<file path="src/rtl/fir_pkg.sv">
// Shared FIR constants: widths, the 8-tap half-band-style coefficient set,
// the controller state type and the polyphase coefficient lookup.
package fir_pkg;

    localparam int DW_IN  = 17;
    localparam int CW     = 6;
    localparam int L      = 2;
    localparam int P      = 4;
    localparam int N      = L * P;
    localparam int PW     = DW_IN + CW;
    localparam int DW_OUT = PW + $clog2(P);
    localparam int TAP_W  = $clog2(P);
    localparam int PH_W   = (L > 1) ? $clog2(L) : 1;
    localparam int IDX_W  = $clog2(N);

    typedef logic signed [CW-1:0] coef_t;
    typedef logic [N-1:0][CW-1:0] coef_arr_t;

    // Packed array: the leftmost element is h[N-1], the rightmost is h[0].
    localparam coef_arr_t H = {-6'sd1, 6'sd0, 6'sd9, 6'sd16,
                               6'sd16, 6'sd9, 6'sd0, -6'sd1};

    typedef enum logic {
        ST_IDLE = 1'b0,
        ST_RUN  = 1'b1
    } fir_state_e;

    // Phase ph of the polyphase split uses h[tap*L + ph].
    function automatic coef_t coef_at(input logic [TAP_W-1:0] tap,
                                      input logic [PH_W-1:0]  ph);
        logic [IDX_W-1:0] idx;
        idx = IDX_W'(tap) * IDX_W'(L) + IDX_W'(ph);
        return $signed(H[idx]);
    endfunction

endpackage

</file>
<file path="src/rtl/fir_interp_mac_if.sv">
// Sample stream into the interpolator and filtered stream out of it.
interface fir_interp_mac_if;
    import fir_pkg::*;

    // Input side: a sample transfers on an enabled edge with i_valid=1 and
    // o_ready=1; while o_ready=0 the source must hold i_data/i_valid.
    // Output side: o_valid is a one-enabled-cycle pulse with no back-pressure.
    logic                     i_valid;
    logic signed [DW_IN-1:0]  i_data;
    logic                     o_ready;
    logic                     o_valid;
    logic signed [DW_OUT-1:0] o_data;

    modport master (output i_valid, output i_data,
                    input  o_ready, input  o_valid, input o_data);
    modport slave  (input  i_valid, input  i_data,
                    output o_ready, output o_valid, output o_data);

endinterface

</file>
<file path="src/rtl/fir_interp_ctrl.sv">
// Sequencer for the shared MAC: walks P taps for each of the L phases after
// every accepted sample, then returns to IDLE to take the next one.
module fir_interp_ctrl
    import fir_pkg::*;
(
    input  logic             i_clk,
    input  logic             i_rst_an,
    input  logic             i_ena,
    input  logic             i_valid,
    output logic             o_ready,
    output logic [TAP_W-1:0] tap,
    output logic [PH_W-1:0]  ph,
    output logic             acc_clr,
    output logic             out_we,
    output fir_state_e       state
);

    localparam logic [TAP_W-1:0] TAP_LAST = TAP_W'(P - 1);
    localparam logic [TAP_W-1:0] TAP_PRE  = TAP_W'(P - 2);
    localparam logic [PH_W-1:0]  PH_LAST  = PH_W'(L - 1);

    always_ff @(posedge i_clk) begin
        if (!i_rst_an) begin
            state   <= ST_IDLE;
            o_ready <= 1'b1;
            tap     <= '0;
            ph      <= '0;
            out_we  <= 1'b0;
        end else if (i_ena) begin
            case (state)
                ST_IDLE: begin
                    if (i_valid) begin
                        state   <= ST_RUN;
                        o_ready <= 1'b0;
                        tap     <= '0;
                        ph      <= '0;
                    end
                end
                ST_RUN: begin
                    if (tap == TAP_LAST) begin
                        tap    <= '0;
                        out_we <= 1'b0;
                        if (ph == PH_LAST) begin
                            state   <= ST_IDLE;
                            o_ready <= 1'b1;
                        end else begin
                            ph <= ph + PH_W'(1);
                        end
                    end else begin
                        tap <= tap + TAP_W'(1);
                        // Flag the last tap one edge ahead so the write strobe is registered.
                        out_we <= (tap == TAP_PRE);
                    end
                end
            endcase
        end
    end

    // The accumulator restarts from zero while idle and after every output write.
    assign acc_clr = o_ready | out_we;

endmodule

</file>
<file path="src/rtl/fir_interp_mac.sv">
// Polyphase L=2 interpolating FIR with one shared multiplier-accumulator:
// each accepted sample yields two full-precision outputs, four MACs apiece.
module fir_interp_mac
    import fir_pkg::*;
(
    input  logic              i_clk,
    input  logic              i_rst_an,
    input  logic              i_ena,
    fir_interp_mac_if.slave   bus,
    output fir_state_e        o_dbg_state
);

    logic [TAP_W-1:0]         tap;
    logic [PH_W-1:0]          ph;
    logic                     acc_clr;
    logic                     out_we;
    logic                     load;
    logic signed [DW_IN-1:0]  dl [P];
    logic signed [DW_IN-1:0]  dl_sel;
    coef_t                    coef;
    logic signed [PW-1:0]     prod;
    logic signed [DW_OUT-1:0] acc;
    logic signed [DW_OUT-1:0] mac_sum;

    fir_interp_ctrl u_ctrl (
        .i_clk    (i_clk),
        .i_rst_an (i_rst_an),
        .i_ena    (i_ena),
        .i_valid  (bus.i_valid),
        .o_ready  (bus.o_ready),
        .tap      (tap),
        .ph       (ph),
        .acc_clr  (acc_clr),
        .out_we   (out_we),
        .state    (o_dbg_state)
    );

    assign load    = bus.o_ready & bus.i_valid;
    assign dl_sel  = dl[tap];
    assign coef    = coef_at(tap, ph);
    assign prod    = PW'(dl_sel) * PW'(coef);
    assign mac_sum = acc + DW_OUT'(prod);

    always_ff @(posedge i_clk) begin
        if (!i_rst_an) begin
            dl          <= '{default: '0};
            acc         <= '0;
            bus.o_data  <= '0;
            bus.o_valid <= 1'b0;
        end else if (i_ena) begin
            bus.o_valid <= out_we;
            acc         <= acc_clr ? '0 : mac_sum;
            // The final product goes straight into the output, not through acc.
            if (out_we) begin
                bus.o_data <= mac_sum;
            end
            if (load) begin
                dl[0] <= bus.i_data;
                for (int j = 1; j < P; j++) begin
                    dl[j] <= dl[j-1];
                end
            end
        end
    end

endmodule

</file>
<file path="src/flat_wrapper.sv">
// flat-port wrapper written by rule: the top's interface ports become plain ports
module fir_interp_mac_flat import fir_pkg::*;
  (i_clk, i_rst_an, i_ena, o_dbg_state, bus_i_valid, bus_i_data, bus_o_ready, bus_o_valid, bus_o_data);
  fir_interp_mac_if bus_i ();
  input  logic i_clk;
  input  logic i_rst_an;
  input  logic i_ena;
  output fir_state_e o_dbg_state;
  input wire logic [$bits(bus_i.i_valid)-1:0] bus_i_valid;
  input wire logic [$bits(bus_i.i_data)-1:0] bus_i_data;
  output wire logic [$bits(bus_i.o_ready)-1:0] bus_o_ready;
  output wire logic [$bits(bus_i.o_valid)-1:0] bus_o_valid;
  output wire logic [$bits(bus_i.o_data)-1:0] bus_o_data;
  assign bus_i.i_valid = bus_i_valid;
  assign bus_i.i_data = bus_i_data;
  assign bus_o_ready = bus_i.o_ready;
  assign bus_o_valid = bus_i.o_valid;
  assign bus_o_data = bus_i.o_data;
  fir_interp_mac u_core (.i_clk(i_clk), .i_rst_an(i_rst_an), .i_ena(i_ena), .bus(bus_i), .o_dbg_state(o_dbg_state));
endmodule
</file>
<file path="config.mk">
export PLATFORM = ihp-sg13g2
export DESIGN_NAME = fir_interp_mac_flat
export DESIGN_NICKNAME = d
export VERILOG_FILES = /design/src/rtl/fir_pkg.sv /design/src/rtl/fir_interp_mac_if.sv /design/src/rtl/fir_interp_ctrl.sv /design/src/rtl/fir_interp_mac.sv /design/src/flat_wrapper.sv
export SDC_FILE = /design/constraint.sdc
export NUM_CORES = 1
export LEC_CHECK = 0
export BUFFER_PORTS_ARGS = -buffer_cell sg13g2_buf_2
export CORE_ASPECT_RATIO = 1.25
export CORE_MARGIN = 35
export CORE_UTILIZATION = 50
export DETAILED_ROUTE_END_ITERATION = 7
export PLACE_DENSITY = 0.66
export SYNTH_ARGS = -nofsm -noshare
export SYNTH_HDL_FRONTEND = slang
export SYNTH_SLANG_ARGS = --single-unit
</file>
<file path="constraint.sdc">
create_clock -name i_clk -period 8.6 [get_ports i_clk]
set_input_delay 0.43 -clock i_clk [delete_from_list [all_inputs] [get_ports i_clk]]
set_output_delay 0.43 -clock i_clk [all_outputs]
set_load 0.05 [all_outputs]
</file>
==> results.yml, run 1 <==
detailed_routing:
  drc_errors: 0
  route.layer.metal2.wl_um: 25600
  final_antenna_net_count: 0
  firstDrtPassIters: 4
  via_per_inst: 6.40
  drt_wl_total_um: 50900
  drt-initial-drc-count: 785
  vias: 13000
  routed.top_layer: "Metal5"
  metal4_length_um: 2550
  wire_per_inst_um: 25.1
  metal3_wirelength_um: 22700
timing:
  drv_fanout: 1
  finalSetupViolations: 0
  min_period_over_period: 0.548
  slew_headroom: 0.782
  rsz0062_at_grt: "no"
  fin_setup_tns_ns: 0
  finalClockSkew_ns: 0.0176
  timing.final.max_slew_violations: 0
  min_period_ns: 4.71
  fmax_mhz: 212
  worstMarginPinSlew_ns: 0.547
  hold_viol: 0
die:
  tap_cells: 0
  dieArea_mm2: 0.0857
  fp.dieH_um: 319
  core-area_mm2: 0.0488
  die_w_um: 269
  ios: 49
  start_util: 0.506
  num_rows: 65
synthesis:
  ys_ff_latch: 125
  syn_inst: 1893
  synth_flop_cell: "dfrbpq_1"
  netlist_area_mm2: 0.0247
  seq_area_frac_synth: 0.248
  yosys.area.top_type_share: 0.248
  yosys_warnings: 1
  synth_area_leaders: "dfrbpq_1 25%, xnor2_1 7.8%, mux2_1 7.2%"
  postSynthAreaPerCell_um2: 13.1
  synth.distinct_cells: 36
  yosys.area.top_type: "dfrbpq_1"
clock_network:
  postCtsSetupBuffers: 0
  clk_pin_slew_ns: 0.02
  clockBufferDepth: 3
  cts_max_level: 5
  cts_tree: "done"
  clock_sinks: 125
  cts.repair.resized: 0
  cts_made_buffers: 49
  clock_latency_ns: 0.38
  clockRootBuffer: "buf_8"
  cts_hold_buf: 0
worst_setup_path:
  setup.worst_path.start_class: "flip-flop"
  path_class: "reg2reg"
  worstPathCellList: "buf_1, buf_1, buf_1, mux4_1, buf_1, and2_1, nor4_1, a21oi_1, a22oi_1, xnor2_1, xnor2_1, a221oi_1, a21o_1, o21ai_1, a22oi_1, o21ai_1, a221oi_1, a221oi_1, o21ai_1, nand3_1, o21ai_1, and3_1"
  worstPathMaxFanout: 8
  cp-end-kind: "flip-flop"
  slowest_delay_ns: 0.38
  cp.required_ns: 8.86
  cp_slowest_cell: "a221oi_1"
  critPathArrivalTime_ns: 4.97
final_layout:
  multi_input_comb_area_mm2: 0.0159
  instances_no_fill: 2028
  fin_nets: 2048
  design_area_mm2: 0.0263
  layout-drive-gt1-share: 0.0498
  antenna_cells: 0
  regArea_mm2: 0.00612
  area_growth_pct: 6.47
  fillers: 2915
power:
  leakagePower_uw: 1.51
  power-per-cell-area_mw_per_mm2: 94.1
  ir_drop_mv: 2.56
grt:
  globalRouteTotalUtil: 0.0769
  gr-total-overflow: 0
  grt_pass1_wl_um: 81100
  grt_pass1_vias: 12800
  antenna_found_initial: 0
  grt_start_max_net_pins: 17
job:
  max_cap_viol_count: 0
placement:
  io_buffers: 48
  place.gp.congestion: 0.507
  hpwl_um: 40200
  place_area_mm2: 0.0248
  dp_cells: 1976
status:
  status: "complete, but fails checks"
  violations: "max-fanout violations"
hold_path:
  hold_path.class: "in2reg"
worst max-delay path, delay by kind of cell, from the launching register on:
family | cells | cell delay [ns]
simple gates | 4 | 0.61
compound gates | 11 | 2.14
buf+inv | 4 | 0.90
flops | 1 | 0.27
mux | 1 | 0.34
xor+xnor | 2 | 0.32
report_power, final:
group          switching (µW)  internal, µW
sequential               21.0           821
combinational             509           337
clock                     235           552
total                     765          1710
cell usage in the layout, fill, tap and decap left out, drive strengths merged, types with 14 or more instances in the layout:
master	Yosys	final
buf	244	252
o21ai	192	192
nand2	168	168
a21oi	144	144
nor2	139	139
xnor2	132	132
dfrbpq	125	125
tiehi	1	125
and2	123	123
mux2	98	98
nand3	64	64
inv	54	57
xor2	55	55
a221oi	49	49
nor3	43	43
nand2b	41	41
a22oi	34	34
a21o	32	32
nor2b	28	28
or2	24	24
mux4	17	17
or3	17	17
nand4	17	17
nor4	14	14
path summary, 6_finish.rpt:
check                           cells past startpoint                            endpoint                               from  slack [ns]
worst min-delay path                                3  u_core.bus.o_data[13]$_SDFFE_PN0P_                           i_rst_an        0.26
worst min register to register                      2   u_core.bus.o_data[1]$_SDFFE_PN0P_  u_core.bus.o_data[1]$_SDFFE_PN0P_        0.29
worst max-delay path                               22         u_core.acc[22]$_SDFFE_PN0P_  u_core.u_ctrl.tap[1]$_SDFFE_PN0P_        3.89
worst max register to register                     22         u_core.acc[22]$_SDFFE_PN0P_  u_core.u_ctrl.tap[1]$_SDFFE_PN0P_        3.89
routing by layer:
| layer | vias to the layer above | global-route usage |
|---|---|---|
| Metal3 | 395 | 0.126 |
| Metal4 | 2 | 0.00147 |
| Metal1 | 6681 | - |
| Metal2 | 5900 | 0.187 |
| Metal5 | - | 0 |
cell usage after synthesis, types with 7 or more instances:
| master | instances |
|---|---|
| a21o_1 | 32 |
| a21oi_1 | 143 |
| a221oi_1 | 49 |
| a22oi_1 | 34 |
| and2_1 | 123 |
| and3_1 | 13 |
| buf_1 | 117 |
| buf_2 | 87 |
| buf_4 | 27 |
| buf_8 | 11 |
| dfrbpq_1 | 125 |
| inv_1 | 53 |
| mux2_1 | 98 |
| mux4_1 | 17 |
| nand2_1 | 168 |
| nand2b_1 | 41 |
| nand3_1 | 64 |
| nand3b_1 | 13 |
| nand4_1 | 17 |
| nor2_1 | 138 |
| nor2b_1 | 28 |
| nor3_1 | 42 |
| nor4_1 | 14 |
| o21ai_1 | 192 |
| or2_1 | 24 |
| or3_1 | 17 |
| or4_1 | 7 |
| xnor2_1 | 132 |
| xor2_1 | 55 |
cell families (layout without fill, tap and decap cells):
logic type             count (synthesis)  in the layout  share of synthesized area
multiplexers                         115            115                     0.0982
AND/OR/NAND/NOR                      716            716                      0.252
other                                  1            125                   0.000294
flip-flops                           125            125                      0.248
buffers and inverters                298            309                      0.108
AO/OA/AOI/OAI                        451            451                      0.184
XOR/XNOR                             187            187                      0.110
final cells by class:
type	count	share of cell area
Multi-Input combinational cell	1469	0.605
Timing Repair Buffer	203	0.0593
Sequential cell	125	0.233
Tie cell	125	0.0345
Clock inverter	3	0.000621
Clock buffer	49	0.0572
Inverter	54	0.0112
flip-flops by register name, summed over array words and instances (netlist names):
register and cells:
u_core.u_ctrl.ph 1, u_core.acc 25, u_core.u_ctrl.out_we 1, u_core.bus.o_data 25
u_core.u_ctrl.state 1, u_core.u_ctrl.tap 2, u_core.bus.o_valid 1, u_core.dl 68
u_core.u_ctrl.o_ready 1
per-stage QoR:
| stage | hold WS, ns | worst slack [ns] | total power [µW] | utilization |
|---|---|---|---|---|
| CTS | 0.232 | 3.88 | 2480 | 0.539 |
| global placement | 0.286 | 3.97 | 1660 | 0.508 |
| global route | 0.198 | 3.39 | 2620 | 0.539 |
| detailed placement | 0.290 | 3.91 | 1680 | 0.508 |
| floorplan | 0.292 | 5.22 | 1580 | - |
| finish | 0.261 | 3.89 | 2480 | 0.539 |
(Power assumes the default switching activity.)
==> inputs of run 2 (changes only) <==
==> constraint.sdc (replaced) <==
create_clock -name i_clk -period 4.78 [get_ports i_clk]
set_input_delay 0.239 -clock i_clk [delete_from_list [all_inputs] [get_ports i_clk]]
set_output_delay 0.239 -clock i_clk [all_outputs]
set_load 0.05 [all_outputs]
==> run 2 against run 1 <==
The flow still finishes with violations (max-fanout violations). Clock skew fell by 0.0065 ns. Core utilization rose by 0.19 points. Cell count rose by 0.59%. Highest routed layer unchanged. Count of clock-buffer cells in the layout did not move. Sequential power rose by 81%. Critical endpoint unchanged. Sequential share of layout area fell by 0.082 points. Critical path type unchanged. Setup slack got worse by 3.4 ns.
==> results.yml, run 2 (synthesis results as in run 1) <==
final_layout:
  reg_top3: "u_core.dl x68, u_core.acc x25, u_core.bus.o_data x25"
  layout-drive-gt1-share: 0.0510
  largest_reg_flops: 68
  regMostFlops: "u_core.dl"
  layout_common_cells: "192 x o21ai_1, 168 x nand2_1, 164 x buf_1"
  antenna_cells: 0
  layout_commonest_cell: "o21ai_1"
  fin_nets: 2060
  area_growth_pct: 6.85
  final_core_util: 0.541
die:
  core-area_mm2: 0.0488
  num_rows: 65
  ios: 49
  start_util: 0.506
  dieArea_mm2: 0.0857
  die_w_um: 269
  tap_cells: 0
  fp.dieH_um: 319
timing:
  worstMarginPinSlew_ns: 0.477
  timing.final.max_slew_violations: 0
  hold_viol: 0
  min_period_over_period: 0.893
  slew_headroom: 0.810
  drv_fanout: 1
  finalSetupViolations: 0
  rsz0062_at_grt: "no"
  min_period_ns: 4.27
  fmax_mhz: 234
  fin_setup_tns_ns: 0
  finalClockSkew_ns: 0.0111
worst_setup_path:
  slowest_delay_ns: 0.34
  worstPathCellList: "buf_2, buf_1, mux4_1, buf_1, inv_1, a221oi_1, or3_1, a221oi_1, xnor2_1, xnor2_1, xnor2_1, inv_1, nor4_1, a21oi_1, a221oi_1, a221oi_1, a221oi_1, or4_1, nand3_1, o21ai_1, and3_1"
  path_depth: 21
  r2r_cells: 21
  cp_slowest_cell: "xnor2_1"
  worstPathMaxFanout: 8
  critical_path_buf_inv_count: 5
  cp.required_ns: 5.04
  path_class: "reg2reg"
  setup.worst_path.start_class: "flip-flop"
  critPathArrivalTime_ns: 4.52
  cp-end-kind: "flip-flop"
  crit_path_frequent_cell: "a221oi_1"
  critical_path.top_delay_family: "compound AO/OA/AOI/OAI gates"
detailed_routing:
  metal4_length_um: 2790
  wire_per_inst_um: 25.3
  via_per_inst: 6.51
  drc_errors: 0
  final_antenna_net_count: 0
  metal3_wirelength_um: 23200
  drt_wl_total_um: 51600
  vias: 13300
  route.layer.metal2.wl_um: 25600
  firstDrtPassIters: 6
  drt-initial-drc-count: 822
status:
  violations: "max-fanout violations"
  status: "complete, but fails checks"
placement:
  place.gp.congestion: 0.503
  io_buffers: 48
  hpwl_um: 40700
hold_path:
  hold_depth: 3
  hold_path.class: "in2reg"
clock_network:
  clockRootBuffer: "buf_8"
  postCtsSetupBuffers: 0
  cts.repair.resized: 0
  clock_sinks: 125
  cts_made_buffers: 49
  clockBufferDepth: 3
  clk_pin_slew_ns: 0.02
  clock_latency_ns: 0.38
  cts_max_level: 5
  cts_hold_buf: 0
  cts_tree: "done"
grt:
  antenna_found_initial: 1
  globalRouteTotalUtil: 0.0771
  grt_pass1_wl_um: 81000
  grt_pass1_vias: 12900
  gr-total-overflow: 0
  grt_start_max_net_pins: 17
job:
  max_cap_viol_count: 0
power:
  ir_drop_mv: 6.39
  power-per-cell-area_mw_per_mm2: 170
  leakagePower_uw: 1.51
[run 2: cell types whose count changed in the layout (fill, tap and decap cells not counted), sizes merged]
cell  previous run  this run
buf            252       264
[run 2: final cells by class]
type | instances | area, µm²
Timing Repair Buffer | 215 | 1650
Multi-Input combinational cell | 1469 | 15900
Clock buffer | 49 | 1500
Inverter | 54 | 296
Fill cell | 2880 | 22400
Clock inverter | 3 | 16.3
Sequential cell | 125 | 6120
Tie cell | 125 | 907
[run 2: worst paths after layout]
check,slack [ns],start,endpoint
setup / recovery,0.51,u_core.u_ctrl.tap[0]$_SDFFE_PN0P_,u_core.acc[22]$_SDFFE_PN0P_
hold / removal,0.11,bus_i_valid,u_core.dl[42]$_SDFFE_PN0P_
setup reg to reg,0.51,u_core.u_ctrl.tap[0]$_SDFFE_PN0P_,u_core.acc[22]$_SDFFE_PN0P_
hold reg to reg,0.29,u_core.bus.o_data[1]$_SDFFE_PN0P_,u_core.bus.o_data[1]$_SDFFE_PN0P_
[run 2: routing by layer]
metal / part of all wire / GRT usage / vias to the layer above
Metal1: - / - / 6699
Metal2: 0.50 / 0.187 / 6107
Metal3: 0.45 / 0.126 / 473
Metal4: 0.054 / 0.00113 / 9
Metal5: 0.0011 / 0 / -
[run 2: worst reg2reg max path, stage by stage (launching register included)]
cell      delay [ns]
dfrbpq_1        0.20
buf_2           0.15
buf_1           0.13
mux4_1          0.29
buf_1           0.17
inv_1           0.17
a221oi_1        0.07
or3_1           0.18
a221oi_1        0.31
xnor2_1         0.34
xnor2_1         0.17
xnor2_1         0.32
inv_1           0.13
nor4_1          0.18
a21oi_1         0.07
a221oi_1        0.21
a221oi_1        0.18
a221oi_1        0.25
or4_1           0.22
nand3_1         0.16
o21ai_1         0.13
and3_1          0.13
[run 2: stage by stage]
| step | setup WS (ns) | instances | area, µm² | power (µW) | hold WS (ns) |
|---|---|---|---|---|---|
| floorplan | 1.40 | 2017 | 25600 | 2840 | 0.292 |
| global placement | 0.654 | 1988 | 24900 | 3010 | 0.287 |
| detailed placement | 0.556 | 1988 | 24900 | 3040 | 0.290 |
| CTS | 0.532 | 2040 | 26400 | 4480 | 0.0795 |
| global route | 0.135 | 2040 | 26400 | 4720 | 0.0773 |
| finish | 0.511 | 2040 | 26400 | 4480 | 0.110 |
[run 2: where the power goes]
group	internal, µW	switching (µW)
clock	994	439
sequential	1480	38.1
combinational	609	919
total	3080	1400
==> inputs of run 3 (changes only) <==
--- a/config.mk
+++ b/config.mk
@@ -11,6 +11,7 @@
 export CORE_UTILIZATION = 50
 export DETAILED_ROUTE_END_ITERATION = 7
 export PLACE_DENSITY = 0.66
+export RECOVER_POWER = 25
 export SYNTH_ARGS = -nofsm -noshare
 export SYNTH_HDL_FRONTEND = slang
 export SYNTH_SLANG_ARGS = --single-unit
==> run 3 against run 2 <==
The flow still finishes with violations (max-fanout violations). First-iteration DRC count decreased by 0.49%. Power about the same. Wire length is 0.18% lower. Register-to-register slack worse by 0.02 ns. Maximum frequency down 0.48%. Combinational power about the same. Die area is the same. Largest cell class unchanged.
==> results.yml, run 3 (synthesis results as in run 1) <==
timing:
  slew_headroom: 0.811
  setup_ws_ns: 0.491
  min_period_over_period: 0.897
  hold_viol: 0
  worstMarginPinSlew_ns: 0.475
  fmax_mhz: 233
  rsz0062_at_grt: "no"
  min_period_ns: 4.29
  fin_setup_tns_ns: 0
  timing.final.max_slew_violations: 0
  finalClockSkew_ns: 0.0102
  finalSetupViolations: 0
  drv_fanout: 1
worst_setup_path:
  critPathCapture: "u_core.acc[22]$_SDFFE_PN0P_"
  cp-end-kind: "flip-flop"
  r2r-end: "u_core.acc[22]$_SDFFE_PN0P_"
  critPathArrivalTime_ns: 4.55
  r2r_setup_slack_ns: 0.49
  r2r_cells: 22
  path_class: "reg2reg"
  timing.rr.start: "u_core.u_ctrl.tap[0]$_SDFFE_PN0P_"
  crit_path_start: "u_core.u_ctrl.tap[0]$_SDFFE_PN0P_"
  setup.worst_path.start_class: "flip-flop"
  worstPathMaxFanout: 8
  cp.required_ns: 5.04
clock_network:
  cts_made_buffers: 49
  clk_pin_slew_ns: 0.02
  clockBufferDepth: 3
  clock_latency_ns: 0.38
  cts_hold_buf: 0
  cts_max_level: 5
  cts_tree: "done"
  postCtsSetupBuffers: 0
  cts.repair.resized: 0
  clock_sinks: 125
  clockRootBuffer: "buf_8"
final_layout:
  layout_common_cells: "192 x o21ai_1, 192 x buf_1, 168 x nand2_1"
  reg_top3: "u_core.dl x68, u_core.acc x25, u_core.bus.o_data x25"
  fin_nets: 2060
  largest_reg_flops: 68
  area_growth_pct: 6.64
  regMostFlops: "u_core.dl"
  design_area_mm2: 0.0264
  antenna_cells: 0
  layout-drive-gt1-share: 0.0373
grt:
  gr-total-overflow: 0
  globalRouteTotalUtil: 0.0771
  grt_pass1_vias: 12900
  grt_start_max_net_pins: 17
  grt_pass1_wl_um: 81000
  antenna_found_initial: 1
die:
  start_util: 0.506
  core-area_mm2: 0.0488
  fp.dieH_um: 319
  tap_cells: 0
  ios: 49
  die_w_um: 269
  num_rows: 65
  dieArea_mm2: 0.0857
detailed_routing:
  drc_errors: 0
  drt-initial-drc-count: 818
  vias: 13200
  wire_per_inst_um: 25.3
  drt_wl_total_um: 51500
  final_antenna_net_count: 0
  via_per_inst: 6.47
  firstDrtPassIters: 5
placement:
  place.gp.congestion: 0.503
  io_buffers: 48
  place_area_mm2: 0.0249
  hpwl_um: 40700
  dp_worst_setup_slack_ns: 0.556
status:
  violations: "max-fanout violations"
  status: "complete, but fails checks"
power:
  ir_drop_mv: 6.47
  leakagePower_uw: 1.51
  power-per-cell-area_mw_per_mm2: 170
hold_path:
  hold_path.class: "in2reg"
job:
  max_cap_viol_count: 0
[run 3: cell types whose count changed in the layout (fill, tap and decap cells not counted)]
cell   previous run  this run
buf_1           164       192
buf_2            51        23
[run 3: layout make-up]
type / count / area [µm²]
inverter: 54 / 296
timing repair buffer: 215 / 1600
fill: 2891 / 22500
multi-input combinational: 1469 / 15900
clock inverter: 3 / 16.3
sequential: 125 / 6120
tie: 125 / 907
clock buffer: 49 / 1500
[run 3: metal layers]
metal	up-vias	global-route usage	routed length [µm]
Metal5	-	0	82
Metal4	13	0.00113	2640
Metal3	453	0.126	23000
Metal2	6035	0.187	25800
Metal1	6698	-	-
[run 3: critical path: stages (launching register included)]
cell and delay, ns:
dfrbpq_1 0.20, buf_2 0.15, buf_1 0.13, mux4_1 0.29
buf_1 0.17, inv_1 0.17, a221oi_1 0.07, or3_1 0.18
a221oi_1 0.31, xnor2_1 0.34, a21oi_1 0.14, a221oi_1 0.18
xor2_1 0.13, buf_1 0.16, nor4_1 0.19, a21oi_1 0.07
a221oi_1 0.20, a221oi_1 0.18, a221oi_1 0.25, or4_1 0.22
nand3_1 0.16, o21ai_1 0.13, and3_1 0.13
[run 3: how the worst min path moves through the flow]
stage	depth (start not counted)	slack (ns)	end	start
after global placement	2	0.29	u_core.bus.o_data[0]$_SDFFE_PN0P_	u_core.bus.o_data[0]$_SDFFE_PN0P_
after floorplan	2	0.29	u_core.acc[17]$_SDFFE_PN0P_	u_core.acc[17]$_SDFFE_PN0P_
after global routing	3	0.08	u_core.dl[61]$_SDFFE_PN0P_	bus_i_data[10]
after CTS	3	0.08	u_core.dl[42]$_SDFFE_PN0P_	bus_i_valid
after detailed placement	2	0.29	u_core.bus.o_data[0]$_SDFFE_PN0P_	u_core.bus.o_data[0]$_SDFFE_PN0P_
final	3	0.11	u_core.dl[42]$_SDFFE_PN0P_	bus_i_valid
[run 3: power breakdown]
| group | internal (µW) | total, µW | switching, µW |
|---|---|---|---|
| Clock | 994 | 1430 | 440 |
| Combinational | 609 | 1530 | 918 |
| Sequential | 1480 | 1520 | 38.0 |
| Total | 3080 | 4480 | 1400 |
[run 3: per-stage QoR]
stage / std cells / util / hold slack [ns] / total power (µW)
final: 2040 / 0.540 / 0.109 / 4480
after global routing: 2040 / 0.540 / 0.0773 / 4720
after CTS: 2040 / 0.541 / 0.0795 / 4480
after detailed placement: 1988 / 0.510 / 0.290 / 3040
after global placement: 1988 / 0.510 / 0.287 / 3010
after floorplan: 2017 / - / 0.292 / 2840
